[src/rtl/seg_scroller_pkg.sv]
// seg_scroller_pkg: shared constants for the 7-segment marquee scroller.
//   - Symbol codes that have a fixed meaning (blank, all segments on).
//   - Active-low segment patterns, bit 0 = segment a ... bit 6 = segment g.
//   - Scroll direction encodings as seen on the dir input.
package seg_scroller_pkg;

  localparam int unsigned SYM_BLANK = 0;
  localparam int unsigned SYM_FULL  = 7;

  // Active-low: a 0 bit lights the segment. Bit order {g,f,e,d,c,b,a}.
  localparam logic [6:0] SEG_BLANK = 7'b1111111;
  localparam logic [6:0] SEG_FULL  = 7'b0000000;
  localparam logic [6:0] SEG_A     = 7'b1111110;
  localparam logic [6:0] SEG_G     = 7'b0111111;
  localparam logic [6:0] SEG_D     = 7'b1110111;
  localparam logic [6:0] SEG_EF    = 7'b1001111;
  localparam logic [6:0] SEG_BC    = 7'b1111001;
  localparam logic [6:0] SEG_ADG   = 7'b0110110;

  localparam logic DIR_LEFT  = 1'b0;
  localparam logic DIR_RIGHT = 1'b1;

endpackage

[src/rtl/seg_decoder.sv]
// seg_decoder: combinational symbol-code to 7-segment decoder, one per digit.
// Ports:
//   sym_i  SYM_W-bit symbol code
//   seg_o  active-low segments, bit 0 = a ... bit 6 = g
// Codes 0..7 have fixed glyphs; any wider code decodes to blank.
module seg_decoder
  import seg_scroller_pkg::*;
#(
  parameter int unsigned SYM_W = 3
) (
  input  logic [SYM_W-1:0] sym_i,
  output logic [6:0]       seg_o
);

  always_comb begin
    seg_o = SEG_BLANK;
    case (32'(sym_i))
      SYM_BLANK: seg_o = SEG_BLANK;
      32'd1:     seg_o = SEG_A;
      32'd2:     seg_o = SEG_G;
      32'd3:     seg_o = SEG_D;
      32'd4:     seg_o = SEG_EF;
      32'd5:     seg_o = SEG_BC;
      32'd6:     seg_o = SEG_ADG;
      SYM_FULL:  seg_o = SEG_FULL;
      default:   seg_o = SEG_BLANK;
    endcase
  end

endmodule

[src/rtl/seg_scroller.sv]
// seg_scroller: marquee scroller for an N_DIGITS 7-segment bank.
// A ring of N_DIGITS symbol codes rotates one digit per divider tick; the
// divider limit is stepped by speed_up/speed_dn rising edges.
// Ports:
//   CLOCK_50, reset      clock, synchronous active-high reset
//   speed_up, speed_dn   level buttons, one limit step per rising edge
//   dir, run             scroll direction (0 = left) and enable, sampled on tick
//   load, load_pattern   strobe + pattern to load into the ring (beats tick)
//   pattern_out          registered ring contents, digit i = [i*SYM_W +: SYM_W]
//   tick                 one-cycle pulse on each divider wrap
//   div_limit            current divider limit
//   hex_out              active-low segments, digit i = [i*7 +: 7]
// Build option: define SEG_SCROLLER_DEBOUNCE_EN to debounce speed_up, speed_dn
// and load over DEB_CYCLES stable cycles before they are used.
module seg_scroller
  import seg_scroller_pkg::*;
#(
  parameter int unsigned N_DIGITS    = 8,
  parameter int unsigned SYM_W       = 3,
  parameter int unsigned CNT_W       = 27,
  parameter int unsigned DIV_DEFAULT = 49999999,
  parameter int unsigned DIV_STEP    = 5000000,
  parameter int unsigned DIV_MIN     = 4999999,
  parameter int unsigned DIV_MAX     = 99999999,
  parameter int unsigned DEB_CYCLES  = 500000
) (
  input  logic                      CLOCK_50,
  input  logic                      reset,
  input  logic                      speed_up,
  input  logic                      speed_dn,
  input  logic                      dir,
  input  logic                      run,
  input  logic                      load,
  input  logic [N_DIGITS*SYM_W-1:0] load_pattern,
  output logic [N_DIGITS*SYM_W-1:0] pattern_out,
  output logic                      tick,
  output logic [CNT_W-1:0]          div_limit,
  output logic [N_DIGITS*7-1:0]     hex_out
);

  localparam int unsigned PAT_W = N_DIGITS * SYM_W;

  localparam logic [CNT_W:0]   STEP_X  = (CNT_W + 1)'(DIV_STEP);
  localparam logic [CNT_W:0]   MIN_X   = (CNT_W + 1)'(DIV_MIN);
  localparam logic [CNT_W:0]   MAX_X   = (CNT_W + 1)'(DIV_MAX);
  localparam logic [CNT_W-1:0] DEF_L   = CNT_W'(DIV_DEFAULT);
  localparam logic [PAT_W-1:0] PAT_RST = PAT_W'(SYM_FULL);

  if (N_DIGITS < 2) begin : g_bad_digits
    $error("seg_scroller: N_DIGITS must be at least 2");
  end
  if (DIV_MIN > DIV_DEFAULT || DIV_DEFAULT > DIV_MAX) begin : g_bad_order
    $error("seg_scroller: need DIV_MIN <= DIV_DEFAULT <= DIV_MAX");
  end
  if (64'(DIV_MAX) >= (64'd1 << CNT_W)) begin : g_bad_width
    $error("seg_scroller: DIV_MAX does not fit in CNT_W bits");
  end
  // A zero-length stability window has no meaning for the debouncer.
  if (DEB_CYCLES < 1) begin : g_bad_deb
    $error("seg_scroller: DEB_CYCLES must be at least 1");
  end

  logic up_lvl, dn_lvl, load_evt;

`ifdef SEG_SCROLLER_DEBOUNCE_EN
  localparam int unsigned DEB_W = $clog2(DEB_CYCLES + 1);

  // Index 0 = speed_up, 1 = speed_dn, 2 = load.
  logic [2:0]       deb_raw;
  logic [2:0]       deb_q, deb_d;
  logic [DEB_W-1:0] deb_cnt_q [3];
  logic [DEB_W-1:0] deb_cnt_d [3];
  logic             load_prev_q, load_prev_d;

  assign deb_raw = {load, speed_dn, speed_up};

  // Count consecutive cycles the raw input disagrees with the debounced level;
  // any agreement restarts the window.
  always_comb begin
    deb_d = deb_q;
    for (int i = 0; i < 3; i++) begin
      deb_cnt_d[i] = '0;
      if (deb_raw[i] != deb_q[i]) begin
        if (deb_cnt_q[i] == DEB_W'(DEB_CYCLES - 1)) begin
          deb_d[i] = deb_raw[i];
        end else begin
          deb_cnt_d[i] = deb_cnt_q[i] + DEB_W'(1);
        end
      end
    end
    load_prev_d = deb_q[2];
  end

  always_ff @(posedge CLOCK_50) begin
    if (reset) begin
      deb_q       <= '0;
      load_prev_q <= 1'b0;
      for (int i = 0; i < 3; i++) begin
        deb_cnt_q[i] <= '0;
      end
    end else begin
      deb_q       <= deb_d;
      load_prev_q <= load_prev_d;
      for (int i = 0; i < 3; i++) begin
        deb_cnt_q[i] <= deb_cnt_d[i];
      end
    end
  end

  assign up_lvl   = deb_q[0];
  assign dn_lvl   = deb_q[1];
  assign load_evt = deb_q[2] & ~load_prev_q;
`else
  assign up_lvl   = speed_up;
  assign dn_lvl   = speed_dn;
  assign load_evt = load;
`endif

  logic             up_prev_q, up_prev_d;
  logic             dn_prev_q, dn_prev_d;
  logic             up_edge, dn_edge;
  logic [CNT_W-1:0] cnt_q, cnt_d;
  logic [CNT_W-1:0] limit_q, limit_d;
  logic [CNT_W:0]   lim_ext, lim_sum;
  logic [PAT_W-1:0] pat_q, pat_d;
  logic             wrap;

  always_comb begin
    up_prev_d = up_lvl;
    dn_prev_d = dn_lvl;
    up_edge   = up_lvl & ~up_prev_q;
    dn_edge   = dn_lvl & ~dn_prev_q;

    // Limit arithmetic is done one bit wider so neither direction can wrap.
    lim_ext = {1'b0, limit_q};
    lim_sum = lim_ext + STEP_X;
    limit_d = limit_q;
    if (up_edge && !dn_edge) begin
      if (lim_ext >= MIN_X + STEP_X) begin
        limit_d = limit_q - CNT_W'(DIV_STEP);
      end else begin
        limit_d = CNT_W'(DIV_MIN);
      end
    end else if (dn_edge && !up_edge) begin
      if (lim_sum > MAX_X) begin
        limit_d = CNT_W'(DIV_MAX);
      end else begin
        limit_d = lim_sum[CNT_W-1:0];
      end
    end

    // >= so that a limit lowered under the running count wraps immediately.
    wrap  = (cnt_q >= limit_q);
    cnt_d = wrap ? '0 : cnt_q + CNT_W'(1);

    pat_d = pat_q;
    if (load_evt) begin
      pat_d = load_pattern;
    end else if (wrap && run) begin
      if (dir == DIR_LEFT) begin
        pat_d = {pat_q[PAT_W-SYM_W-1:0], pat_q[PAT_W-1 -: SYM_W]};
      end else begin
        pat_d = {pat_q[SYM_W-1:0], pat_q[PAT_W-1:SYM_W]};
      end
    end
  end

  always_ff @(posedge CLOCK_50) begin
    if (reset) begin
      cnt_q     <= '0;
      limit_q   <= DEF_L;
      up_prev_q <= 1'b0;
      dn_prev_q <= 1'b0;
      pat_q     <= PAT_RST;
    end else begin
      cnt_q     <= cnt_d;
      limit_q   <= limit_d;
      up_prev_q <= up_prev_d;
      dn_prev_q <= dn_prev_d;
      pat_q     <= pat_d;
    end
  end

  assign tick        = wrap & ~reset;
  assign div_limit   = limit_q;
  assign pattern_out = pat_q;

  for (genvar i = 0; i < N_DIGITS; i++) begin : g_dig
    seg_decoder #(
      .SYM_W (SYM_W)
    ) u_dec (
      .sym_i (pat_q[i*SYM_W +: SYM_W]),
      .seg_o (hex_out[i*7 +: 7])
    );
  end

endmodule

[config.mk]
export PLATFORM = ihp-sg13g2
export DESIGN_NAME = seg_scroller
export DESIGN_NICKNAME = d
export VERILOG_FILES = /design/src/rtl/seg_scroller_pkg.sv /design/src/rtl/seg_decoder.sv /design/src/rtl/seg_scroller.sv
export SDC_FILE = /design/constraint.sdc
export NUM_CORES = 1
export LEC_CHECK = 0
export ABC_AREA = 0
export BUFFER_PORTS_ARGS = -buffer_cell sg13g2_buf_1
export CORE_MARGIN = 30
export CORE_UTILIZATION = 35
export DETAILED_ROUTE_END_ITERATION = 8
export MAX_ROUTING_LAYER = Metal4
export PLACE_DENSITY_LB_ADDON = 0.12
export SYNTH_ARGS = -nofsm -noshare
export SYNTH_HDL_FRONTEND = slang
export SYNTH_SLANG_ARGS = --single-unit
[constraint.sdc]
create_clock -name CLOCK_50 -period 1.7 [get_ports CLOCK_50]
set_input_delay 0.255 -clock CLOCK_50 [delete_from_list [all_inputs] [get_ports CLOCK_50]]
set_output_delay 0.255 -clock CLOCK_50 [all_outputs]
set_load 0.1 [all_outputs]
======== Word level (Yosys, flattened, before mapping) ========
Memory sizes are Yosys's and may differ from the RTL's. A register that Yosys moved wholly into a read port is not among the register bits.
Cells that the tools add are included.
storage, ports and cells
  register bits after elaboration ......... 80
  bits in read-only memories .............. 448
  output and inout port bits .............. 108
  memories kept ........................... 8
memories
  name             depth  width  read ports  clocked after memory_dff  wr ports  line               text
  (no name shown)  8      7      1           1                         0         seg_decoder.sv:17  case (32'(sym_i))
  (no name shown)  8      7      1           1                         0         seg_decoder.sv:17
  (no name shown)  8      7      1           1                         0         seg_decoder.sv:17
  (no name shown)  8      7      1           1                         0         seg_decoder.sv:17
  (no name shown)  8      7      1           1                         0         seg_decoder.sv:17
  (no name shown)  8      7      1           1                         0         seg_decoder.sv:17
  2 more memories  n/a    n/a    n/a         n/a                       n/a       n/a
cells by class
  add/sub/neg operators ................... 3
  $lt $le $gt $ge ......................... 3
  multiplexer cells ....................... 23
  bitwise operators ....................... 6
  reductions and logical operators ........ 8
operator list
  kind                      count
  $mux W27                  4
  $mux W24                  3
  $mux W3                   16
  $add A27 B23 Y28 const B  1
  $gt A28 B27 Y1 const B    1
  $add A27 B1 Y27 const B   1
  $ge A27 B24 Y1 const B    1
  $ge A27 B27 Y1            1
  $sub A27 B23 Y27 const B  1
  $reduce_bool A2 Y1        2
  $and A1 B1 Y1             3
  $logic_and A1 B1 Y1       3
  $not A1 Y1                3
  $logic_not A1 Y1          2
  $reduce_or A2 Y1          1

======== Longest topological paths before layout ========
Gate-level depths: netlist of run 1.
  depth in word-level cells ............... 6
  depth in mapped cells ................... 12

======== Modules after synthesis ========
From an unflattened synthesis of run 1, not the netlist that was laid out.
second synthesis, totals
  cells, all modules ...................... 864
  area total of the unflattened synthesis .. 11265.1 µm²
modules (own cells, without submodules)
  module        instances  cells each  area each (µm²)
  seg_scroller  1          784         10524.8
  seg_decoder   8          10          92.5

======== Worst setup path before layout of run 1 ========
OpenSTA, ideal clock, no wires.
  kind .................................... reg2out
  start ................................... reg limit_q[7] (netlist: div_limit[7])
  end ..................................... out tick
  data arrival time ....................... 2.173 ns
  required time ........................... 1.445 ns
  slack ................................... -0.728 ns
  stages on the path, launching flop included .. 9
  path buffers ............................ 1
  path through ............................ dfrbpq_1 buf_8 nand2b_1 and4_1 a221oi_1 nor3_1 nor4_2 a21oi_1 nor3_1
between the ends
  longest elaborated chain between the ends .. 2
ends and longest elaborated chain
  what                    line                 text
  start, declared         seg_scroller.sv:123  logic [CNT_W-1:0] limit_q, limit_d;
  start signal, assigned  seg_scroller.sv:177  limit_q <= limit_d;
  $ge A27 B27 Y1          seg_scroller.sv:153  wrap = (cnt_q >= limit_q);
  $and A1 B1 Y1           seg_scroller.sv:184  assign tick = wrap & ~reset;
  end, declared           seg_scroller.sv:36   output logic tick,
Every way passes these cells.

======== Worst setup path after layout of run 1 ========
  start ................................... reg cnt_q[1]
  end ..................................... out tick
between the ends
  longest elaborated chain between the ends .. 2
ends and longest elaborated chain
  what                    line                 text
  start, declared         seg_scroller.sv:122  logic [CNT_W-1:0] cnt_q, cnt_d;
  start signal, assigned  seg_scroller.sv:176  cnt_q <= cnt_d;
  $ge A27 B27 Y1          seg_scroller.sv:153
  $and A1 B1 Y1           seg_scroller.sv:184
Every way passes these cells.

==> results_dict.tcl, run 1 <==
set metrics [dict create \
    violations "max-fanout violations, negative setup slack" \
    cap_violations 0 \
    port_buffers 138 \
    layout_min_cycle_time_ps 1925 \
    avgSynthCellArea_um2 14.11 \
    synthSimpleGateAreaFrac 0.2847 \
    synth_comb_area_leader "simple AND/OR/NAND/NOR gates" \
    yosys_warnings 1 \
    rr_endpoint "g_dig[7].u_dec.seg_o[2]" \
    hold_depth 2 \
    grt.overflow.total 0 \
    die-height_um 267.5 \
    required_ps 1440 \
    grt.total_usage 0.09949 \
    gp_congestion 0.6553 \
    vdd_drop_max_v 0.01986 \
    insertedDiodeCount 0 \
    hold_violations 0 \
    grt_start_max_net_pins 17 \
    rr_worst_depth 14 \
    synth-seq-cells 115 \
    area_growth_pct 37.51 \
    syn_area_um2 15070 \
    synth_cell_types 38 \
    synth.area.mux_share 0.04694 \
    viasPerCell 5.576 \
    routedWlPerCell_um 26.21 \
    fin_crit_sh 1.132 \
    cts_max_level 5 \
    wl_um 39920 \
    final_cells 1523 \
    synthCells 1068 \
    clk_latency_ps 370 \
    min_from "speed_dn" \
    yosysSeqAreaShare 0.3737 \
    start_kind "flip-flop" \
    grt_pass1_wl_um 59810 \
    critPathMaxFanout 2 \
    synth-xor-area-share 0.04526 \
    num_rows 54 \
    fillers 2566 \
    setup_viol 53 \
    die-area_um2 71570 \
    start_util 0.3570 \
    status "finished with violations" \
    cts_made_buffers 49 \
    grt_pass1_vias 8443 \
    relSlewSlack 0.8138 \
    clk_pin_slew_ps 30 \
    dr.pass1.iters 5 \
    io_pins 139 \
    synth_compound_area_frac 0.1496 \
    r2r_setup_slack_ps -90 \
    power_mw 9.969 \
    antenna_left 0 \
    fin_skew_ps 9.219 \
    min_to "dn_prev_q" \
    drc 0 \
    cts.sinks 115 \
    nWellTaps 0 \
    cts_buffer_depth 3 \
    place_inst 1415 \
    tritoncts "done" \
    drv_fanout 1 \
    crit_arrival_ps 1670 \
    max_freq_ghz 0.5196 \
    critical_path_class "flip-flop to output pin" \
    p_leak_nw 1470 \
    drtIter0Drc 406 \
    antenna_found_initial 0 \
    p_per_area_nw_per_um2 480.9 \
    hold_path_class "input port to flip-flop" \
    core_um2 42230 \
    die_w_um 267.5 \
    r2r_start "cnt_q[1]" \
    rsz0062_at_grt "yes" \
    drive_gt1_frac 0.1385 \
    final.setup.worst_slack_ps -224.6 \
    worstMarginPinSlew_ps 467.0 \
    fin_nets 1542 \
    dp_hpwl_um 31610 \
    cts-root-buf "buf_8" \
    vias 8492 \
    setup.worst_path.end_class "output pin" \
    drv_slew 0 \
    ctsHoldBuffers 0 \
]
==> final cells by class <==
type                       count  area (um^2)  area share
clock buffer                  50         1511     0.07292
clock inverter                13        70.76    0.003414
sequential                   115         5675      0.2738
multi-input combinational    781         8145      0.3929
inverter                      30        166.9    0.008053
timing repair buffer         419         4324      0.2086
tie                          115        834.6     0.04027
==> power by group <==
part,internal [mW],total [mW],switching (mW)
Clock,2.81,3.96,1.14
Combinational,0.755,2.16,1.41
Sequential,3.74,3.85,0.106
==> metrics by stage <==
step	area (um^2)	utilization	setup slack, ps	setup TNS, ps	hold slack [ps]
after global routing	20730	0.4908	-393.5	-13690	35.60
after floorplan	16010	-	-135.6	-135.6	279.5
after global placement	17760	0.4206	-28.72	-496.6	312.5
after detailed placement	17760	0.4206	-47.05	-859.4	316.6
final	20730	0.4908	-224.6	-1777	55.24
after CTS	20160	0.4775	-290.6	-3815	27.05
==> per-layer routing <==
layer / track usage / wire [um] / vias up
Metal1: - / - / 4490
Metal2: 0.1916 / 22680 / 3816
Metal3: 0.1053 / 16170 / 186
Metal4: 0 / 1064 / 0
Metal5: - / 0 / -
==> how the worst max path moves through the flow <==
stage,from,to,slack (ps),cells after the start
2_1_floorplan,div_limit[7],tick,-140,8
3_3_place_gp,cnt_q[0],g_dig[4].u_dec.seg_o[2],-30,11
3_5_place_dp,cnt_q[1],g_dig[3].u_dec.seg_o[3],-50,11
4_1_cts,cnt_q[1],tick,-290,9
5_1_grt,cnt_q[1],tick,-390,9
6_report,cnt_q[1],tick,-220,9
==> state kept, by name, summed over array words and instances, names as in the netlist <==
signal             flops
g_dig.u_dec.seg_o     40
cnt_q                 27
dn_prev_q              1
div_limit             22
up_prev_q              1
pattern_out           24
==> repair_timing <==
action / CTS / global route
setup endpoints to repair: 40 / 92
setup buffers: 27 / 29
pin swaps: 49 / 68
gates resized for setup: 66 / 55
==> cell usage after synthesis, drive strengths merged <==
library cell / count / share of area
a21o: 28 / 0.024
a21oi: 86 / 0.052
a221oi: 22 / 0.021
a22oi: 14 / 0.010
and2: 21 / 0.013
and3: 8 / 0.0067
and4: 6 / 0.0058
buf: 141 / 0.088
dfrbpq: 115 / 0.37
inv: 30 / 0.011
mux2: 39 / 0.047
nand2: 100 / 0.048
nand2b: 62 / 0.037
nand3: 63 / 0.038
nand3b: 28 / 0.024
nand4: 16 / 0.012
nor2: 85 / 0.041
nor2b: 31 / 0.019
nor3: 22 / 0.014
nor4: 6 / 0.0058
o21ai: 70 / 0.042
or2: 9 / 0.0054
or3: 15 / 0.013
or4: 3 / 0.0029
tiehi: 1 / 0.00048
xnor2: 30 / 0.029
xor2: 17 / 0.016
==> logic make-up after synthesis <==
family | Yosys count
mux | 39
flops | 115
compound gates | 220
simple gates | 475
other cells | 1
xor+xnor | 47
buf+inv | 171
==> critical path: stages (launching register included) <==
cell and delay (ps):
dfrbpq_1 180, and4_1 170, nand2_2 50, a221oi_1 130, buf_2 120, nor3_2 40
nor4_2 180, a21oi_2 110, nor3_2 170, buf_8 160
==> placed cells by master (no fill, tap or decap), types with 3 or more instances in the layout <==
master,synthesis,final
inv_1,28,41
a21oi_1,84,67
tiehi,1,115
and2_1,19,19
dfrbpq_1,115,92
nand2_2,1,15
nor4_1,4,4
nor2_1,83,81
or4_1,3,3
a21oi_2,2,19
nor3_2,1,8
and4_1,6,6
and3_1,8,7
nand3b_1,28,28
xor2_1,17,17
nor2b_1,31,31
nand2_1,99,85
xnor2_1,30,30
nand4_1,16,16
a221oi_1,22,22
nand3_1,63,63
buf_8,11,57
a21o_1,27,26
buf_16,0,37
or2_1,9,9
or3_1,15,15
nor3_1,21,14
buf_2,26,34
dfrbpq_2,0,23
mux2_1,39,39
o21ai_1,70,70
nor2_2,2,4
buf_1,93,337
nand2b_1,62,61
buf_4,11,4
a22oi_1,14,14
Note: power is estimated with default switching activity, not from simulation.
==> run 2, diff against run 1 <==
- clock period: 1.7 -> 2.1 ns (I/O delays scaled with it)
==> run 2 against run 1 <==
  * The flow finishes with violations (max-fanout violations)
  * Cell area shrank 11%
  * Clock-buffer cell count shrank 1
  * Worst setup slack improved by 310 ps
  * Largest power group unchanged
  * Critical endpoint unchanged
  * Clock skew grew 17 ps
  * Sequential power down 19%
  * Cell count decreased by 9.2%
==> results_dict.tcl, run 2 (synthesis results as in run 1) <==
set metrics [dict create \
    relSlewSlack 0.8209 \
    num_rows 54 \
    io_pins 139 \
    critPathMaxFanout 4 \
    core_um2 42230 \
    dp_hpwl_um 30340 \
    rr_endpoint "g_dig[6].u_dec.seg_o[3]" \
    vdd_drop_max_v 0.01039 \
    r2r_setup_slack_ps 140 \
    die-area_um2 71570 \
    fin_skew_ps 26.50 \
    drv_fanout 1 \
    cts-root-buf "buf_8" \
    drive_gt1_frac 0.07592 \
    rsz0062_at_grt "yes" \
    fin_util 0.4350 \
    multiInputGateArea_um2 7987 \
    antenna_left 0 \
    final-seq-area_um2 5652 \
    crit_family "simple AND/OR/NAND/NOR gates" \
    drtIter0Drc 424 \
    grt_pass1_wl_um 58080 \
    rr_worst_depth 14 \
    max_freq_ghz 0.4962 \
    vias 7959 \
    crit_buf_inv 1 \
    tritoncts "done" \
    cts_buffer_depth 3 \
    p_per_area_nw_per_um2 424.8 \
    start_util 0.3570 \
    fin_crit_sh 0.9597 \
    antenna_found_initial 0 \
    routedWlPerCell_um 28.01 \
    startpoint "cnt_q[0]" \
    gp_congestion 0.6579 \
    p_leak_nw 1564 \
    min_to "up_prev_q" \
    setup.worst_path.end_class "output pin" \
    fillers 2714 \
    clk_pin_slew_ps 20 \
    cap_violations 0 \
    path_cells "and4_2 -> nand2_2 -> a221oi_1 -> nor3_2 -> nor4_2 -> a21oi_2 -> nor3_2 -> buf_8" \
    hold_depth 2 \
    hold_violations 0 \
    crit_path_frequent_cell "nor3_2" \
    hold_path_class "input port to flip-flop" \
    die_w_um 267.5 \
    min_from "speed_up" \
    grt_pass1_vias 7955 \
    crit_arrival_ps 1700 \
    insertedDiodeCount 0 \
    setup_viol 0 \
    grt_start_max_net_pins 17 \
    holdWs_ps 119.0 \
    start_kind "flip-flop" \
    r2r_start "cnt_q[14]" \
    die-height_um 267.5 \
    slowest_delay_ps 210 \
    dr.pass1.iters 5 \
    most-common-layout-cells "buf_1 (260), tiehi (115), dfrbpq_1 (105)" \
    final_cells 1383 \
    crit_slowest_cell "a221oi_1" \
    worstMarginPinSlew_ps 449.2 \
    grt.overflow.total 0 \
    layout_commonest_cell "buf_1" \
    fin_nets 1403 \
    grt.total_usage 0.09708 \
    clk_latency_ps 380 \
    status "finished with violations" \
    port_buffers 138 \
    cts_max_level 5 \
    nWellTaps 0 \
    drc 0 \
    wl_um 38740 \
    viasPerCell 5.755 \
    layout_min_cycle_time_ps 2015 \
    drv_slew 0 \
    cts_made_buffers 49 \
    final.setup.worst_slack_ps 84.67 \
    largest_register_ff_count 40 \
    required_ps 1780 \
    violations "max-fanout violations" \
    area_growth_pct 21.86 \
    cts.sinks 115 \
    place_ws_ps 94.38 \
    place_inst 1315 \
    critical_path_class "flip-flop to output pin" \
]
[run 2: changes by cell type in the layout (fill, tap and decap cells not counted), sizes merged]
cell,change
buf,-140
[run 2: how the worst max path moves through the flow]
stage / to / cells after the start
global placement: g_dig[6].u_dec.seg_o[3] / 12
detailed placement: g_dig[3].u_dec.seg_o[6] / 11
finish: tick / 8
floorplan: tick / 8
CTS: tick / 8
global route: tick / 8
[run 2: cell type report]
class,count,area share
Tie cell,115,0.04544
Clock inverter,13,0.003852
Clock buffer,49,0.08188
Inverter,30,0.009384
Multi-Input combinational cell,781,0.4348
Sequential cell,115,0.3077
Timing Repair Buffer,280,0.1169
[run 2: what timing repair did]
item | 4_1_cts | 5_1_grt
setup buffers | 2 | 4
endpoints found under the setup margin | 1 | 33
hold endpoints to repair | 0 | 0
hold buffers | 0 | 0
resized for setup | 4 | 28
pin swaps | 6 | 11
[run 2: layer usage]
metal / wire length [um] / vias up / GRT usage / part of all wire
Metal5: 0 / - / - / 0
Metal4: 1298 / 0 / 0.0009527 / 0.034
Metal3: 15670 / 169 / 0.1025 / 0.40
Metal2: 21770 / 3581 / 0.1864 / 0.56
Metal1: - / 4209 / - / -
[run 2: report_power, final]
part	internal [mW]	total, mW	switching [mW]
Clock	2.27	3.22	0.940
Sequential	3.02	3.12	0.0990
Combinational	0.415	1.47	1.05
Total	5.71	7.80	2.09
[run 2: per-stage QoR]
stage	cell area (um^2)	power [mW]	TNS (ps)
final	18370	7.802	0
after global placement	16660	4.597	0
after detailed placement	16660	4.596	0
after CTS	18260	7.843	0
after global routing	18370	8.118	-107.4
after floorplan	15910	4.309	0
==> run 3, diff against run 2 <==
--- a/config.mk
+++ b/config.mk
@@ -15,3 +15,4 @@
 export SYNTH_ARGS = -nofsm -noshare
 export SYNTH_HDL_FRONTEND = slang
+export SYNTH_HIERARCHICAL = 1
 export SYNTH_SLANG_ARGS = --single-unit
==> constraint.sdc (replaced) <==
create_clock -name CLOCK_50 -period 2.1 [get_ports CLOCK_50]
set_input_delay 0.315 -clock CLOCK_50 [delete_from_list [all_inputs] [get_ports CLOCK_50]]
set_output_delay 0.315 -clock CLOCK_50 [all_outputs]
set_load 0.01 [all_outputs]
==> run 3 against run 2 <==
  * The run still ends with max-fanout violations unresolved
  * Flip-flop and latch count down 40
  * Area after synthesis shrank 25%
  * Critical path depth up 2
  * Synthesized cell count fell by 19%
  * Sequential power shrank 32%
==> results_dict.tcl, run 3 <==
set metrics [dict create \
    p_per_area_nw_per_um2 336.7 \
    yosysTopAreaCell "dfrbpq_1" \
    tritoncts "done" \
    antenna_left 0 \
    required_ps 1780 \
    clk_pin_slew_ps 30 \
    hold_path_class "input port to flip-flop" \
    grt_pass1_vias 6817 \
    cts_max_level 4 \
    hold_depth 2 \
    routedWlPerCell_um 27.13 \
    start_util 0.3542 \
    antenna_found_initial 0 \
    synth_top_area_frac 0.3262 \
    dr.pass1.iters 4 \
    vias 6637 \
    setup.worst_path.end_class "output pin" \
    yosys-top-cells-area "dfrbpq_1 (33%), a21oi_1 (7.9%), o21ai_1 (7.2%)" \
    hold_violations 0 \
    relSlewSlack 0.8580 \
    synthCells 864 \
    port_buffers 138 \
    cts_buffer_depth 2 \
    area_growth_pct 22.56 \
    insertedDiodeCount 0 \
    min_to "up_prev_q" \
    num_rows 47 \
    die-area_um2 57320 \
    metal2Wirelength_um 15230 \
    critPathMaxFanout 5 \
    wl_metal3_um 15110 \
    layout_commonest_cell "buf_1" \
    die_w_um 239.4 \
    yosysMostFrequentCell "a21oi_1" \
    core_um2 31810 \
    synth_common_cells "a21oi_1 (98), nand2_1 (95), o21ai_1 (89)" \
    synth-seq-cells 75 \
    grt.total_usage 0.09742 \
    violations "max-fanout violations" \
    grt.overflow.total 0 \
    setup_viol 0 \
    synth_comb_area_leader "simple AND/OR/NAND/NOR gates" \
    grt_pass1_wl_um 46790 \
    die-height_um 239.4 \
    vdd_drop_max_v 0.008318 \
    place_ws_ps 40.97 \
    layout_min_cycle_time_ps 2089 \
    switching_power_mw 1.137 \
    yosys_warnings 11 \
    synth_compound_area_frac 0.2050 \
    synthSimpleGateAreaFrac 0.2957 \
    r2r_setup_slack_ps 120 \
    r2r_start "cnt_q[22]" \
    worstMarginPinSlew_ps 356.1 \
    status "finished with violations" \
    dp_hpwl_um 24900 \
    swShare 0.2446 \
    gp_congestion 0.7416 \
    min_from "speed_up" \
    synth.area.mux_share 0.01788 \
    synth-xor-area-share 0.05283 \
    pwr-share-clk 0.356 \
    syn_area_um2 11270 \
    cts-root-buf "buf_8" \
    most-common-layout-cells "buf_1 (262), a21oi_1 (96), nand2_1 (95)" \
    clk_latency_ps 300 \
    crit_arrival_ps 1770 \
    tns_ps 0 \
    avgSynthCellArea_um2 13.04 \
    rr_endpoint "pattern_out[9]" \
    metal4WireLength_um 534 \
    cts_made_buffers 17 \
    nWellTaps 0 \
    cap_violations 0 \
    p_leak_nw 1166 \
    pwr-share-seq 0.454 \
    rr_worst_depth 16 \
    cts.sinks 75 \
    yosysSeqAreaShare 0.3262 \
    io_pins 139 \
    drive_gt1_frac 0.06239 \
    drv_slew 0 \
    synth_cell_types 35 \
    fin_crit_sh 0.9948 \
    grt_start_max_net_pins 17 \
    fin_nets 1166 \
    rsz0062_at_grt "yes" \
    wl_um 30870 \
    drtIter0Drc 276 \
    start_kind "flip-flop" \
    viasPerCell 5.832 \
    critical_path_class "flip-flop to output pin" \
    combPwrFrac 0.190 \
    final.setup.worst_slack_ps 10.98 \
    fin_skew_ps 7.706 \
    top_register "cnt_q" \
    yosys_most_used_dff "dfrbpq_1" \
    drv_fanout 1 \
    max_freq_ghz 0.4787 \
    largest_register_ff_count 27 \
    power.internal_mw 3.511 \
    drc 0 \
]
run 3: timing repair:
action,CTS,global route
resized for setup,18,21
setup buffers,12,9
pin swaps,12,14
endpoints found under the setup margin,1,29
hold buffers,0,0
run 3: area by class of cell:
type / instances / area [um^2]
Multi-Input combinational cell: 655 / 6497
Clock inverter: 5 / 27.22
Fill cell: 2100 / 18000
Tie cell: 75 / 544.3
Clock buffer: 17 / 749.3
Inverter: 33 / 181.4
Sequential cell: 75 / 3703
Timing Repair Buffer: 278 / 2105
run 3: how the worst max path moves through the flow:
stage	startpoint	end	slack, ps	cells after the start
final	div_limit[14]	tick	10	10
after global routing	cnt_q[21]	tick	-140	11
after CTS	cnt_q[21]	tick	-7	11
after detailed placement	div_limit[14]	pattern_out[9]	40	12
after global placement	div_limit[13]	pattern_out[9]	160	12
after floorplan	cnt_q[0]	cnt_q[25]	270	13
run 3: logic make-up after synthesis:
family / count (synthesis)
XOR/XNOR: 41
AND/OR/NAND/NOR: 369
other: 1
buffers and inverters: 133
AO/OA/AOI/OAI: 235
multiplexers: 10
flip-flops: 75
run 3: critical path, stage by stage, from the launching register on:
cell      delay [ps]
dfrbpq_2         200
nor2b_2          120
o21ai_1          150
a221oi_1         180
nor4_2            70
a221oi_1         200
nand2_1          120
a21o_1           130
a21o_1           110
and2_2           100
buf_8             80
run 3: power by group through the flow:
stage / sequential [mW] / clock, mW / combinational, mW
floorplan: 2.10 / 0 / 0.596
CTS: 2.11 / 1.69 / 0.871
global route: 2.12 / 1.74 / 0.980
finish: 2.11 / 1.65 / 0.884
global placement: 2.12 / 0 / 0.852
detailed placement: 2.12 / 0 / 0.852
run 3: metrics by stage:
step | power [mW] | instances | hold WS (ps) | util | instance area [um^2]
2_1_floorplan | 2.693 | 938 | 283.6 | - | 11800
3_3_place_gp | 2.977 | 1096 | 317.8 | 0.4004 | 12740
3_5_place_dp | 2.976 | 1096 | 305.0 | 0.4004 | 12740
4_1_cts | 4.667 | 1130 | 152.8 | 0.4291 | 13650
5_1_grt | 4.843 | 1138 | 157.8 | 0.4341 | 13810
6_report | 4.649 | 1138 | 179.9 | 0.4341 | 13810
run 3: routing by layer:
layer | global-route usage | vias up | part of all wire
Metal5 | - | - | 0
Metal2 | 0.1622 | 3066 | 0.49
Metal4 | 0.0002256 | 0 | 0.017
Metal1 | - | 3472 | -
Metal3 | 0.1230 | 99 | 0.49
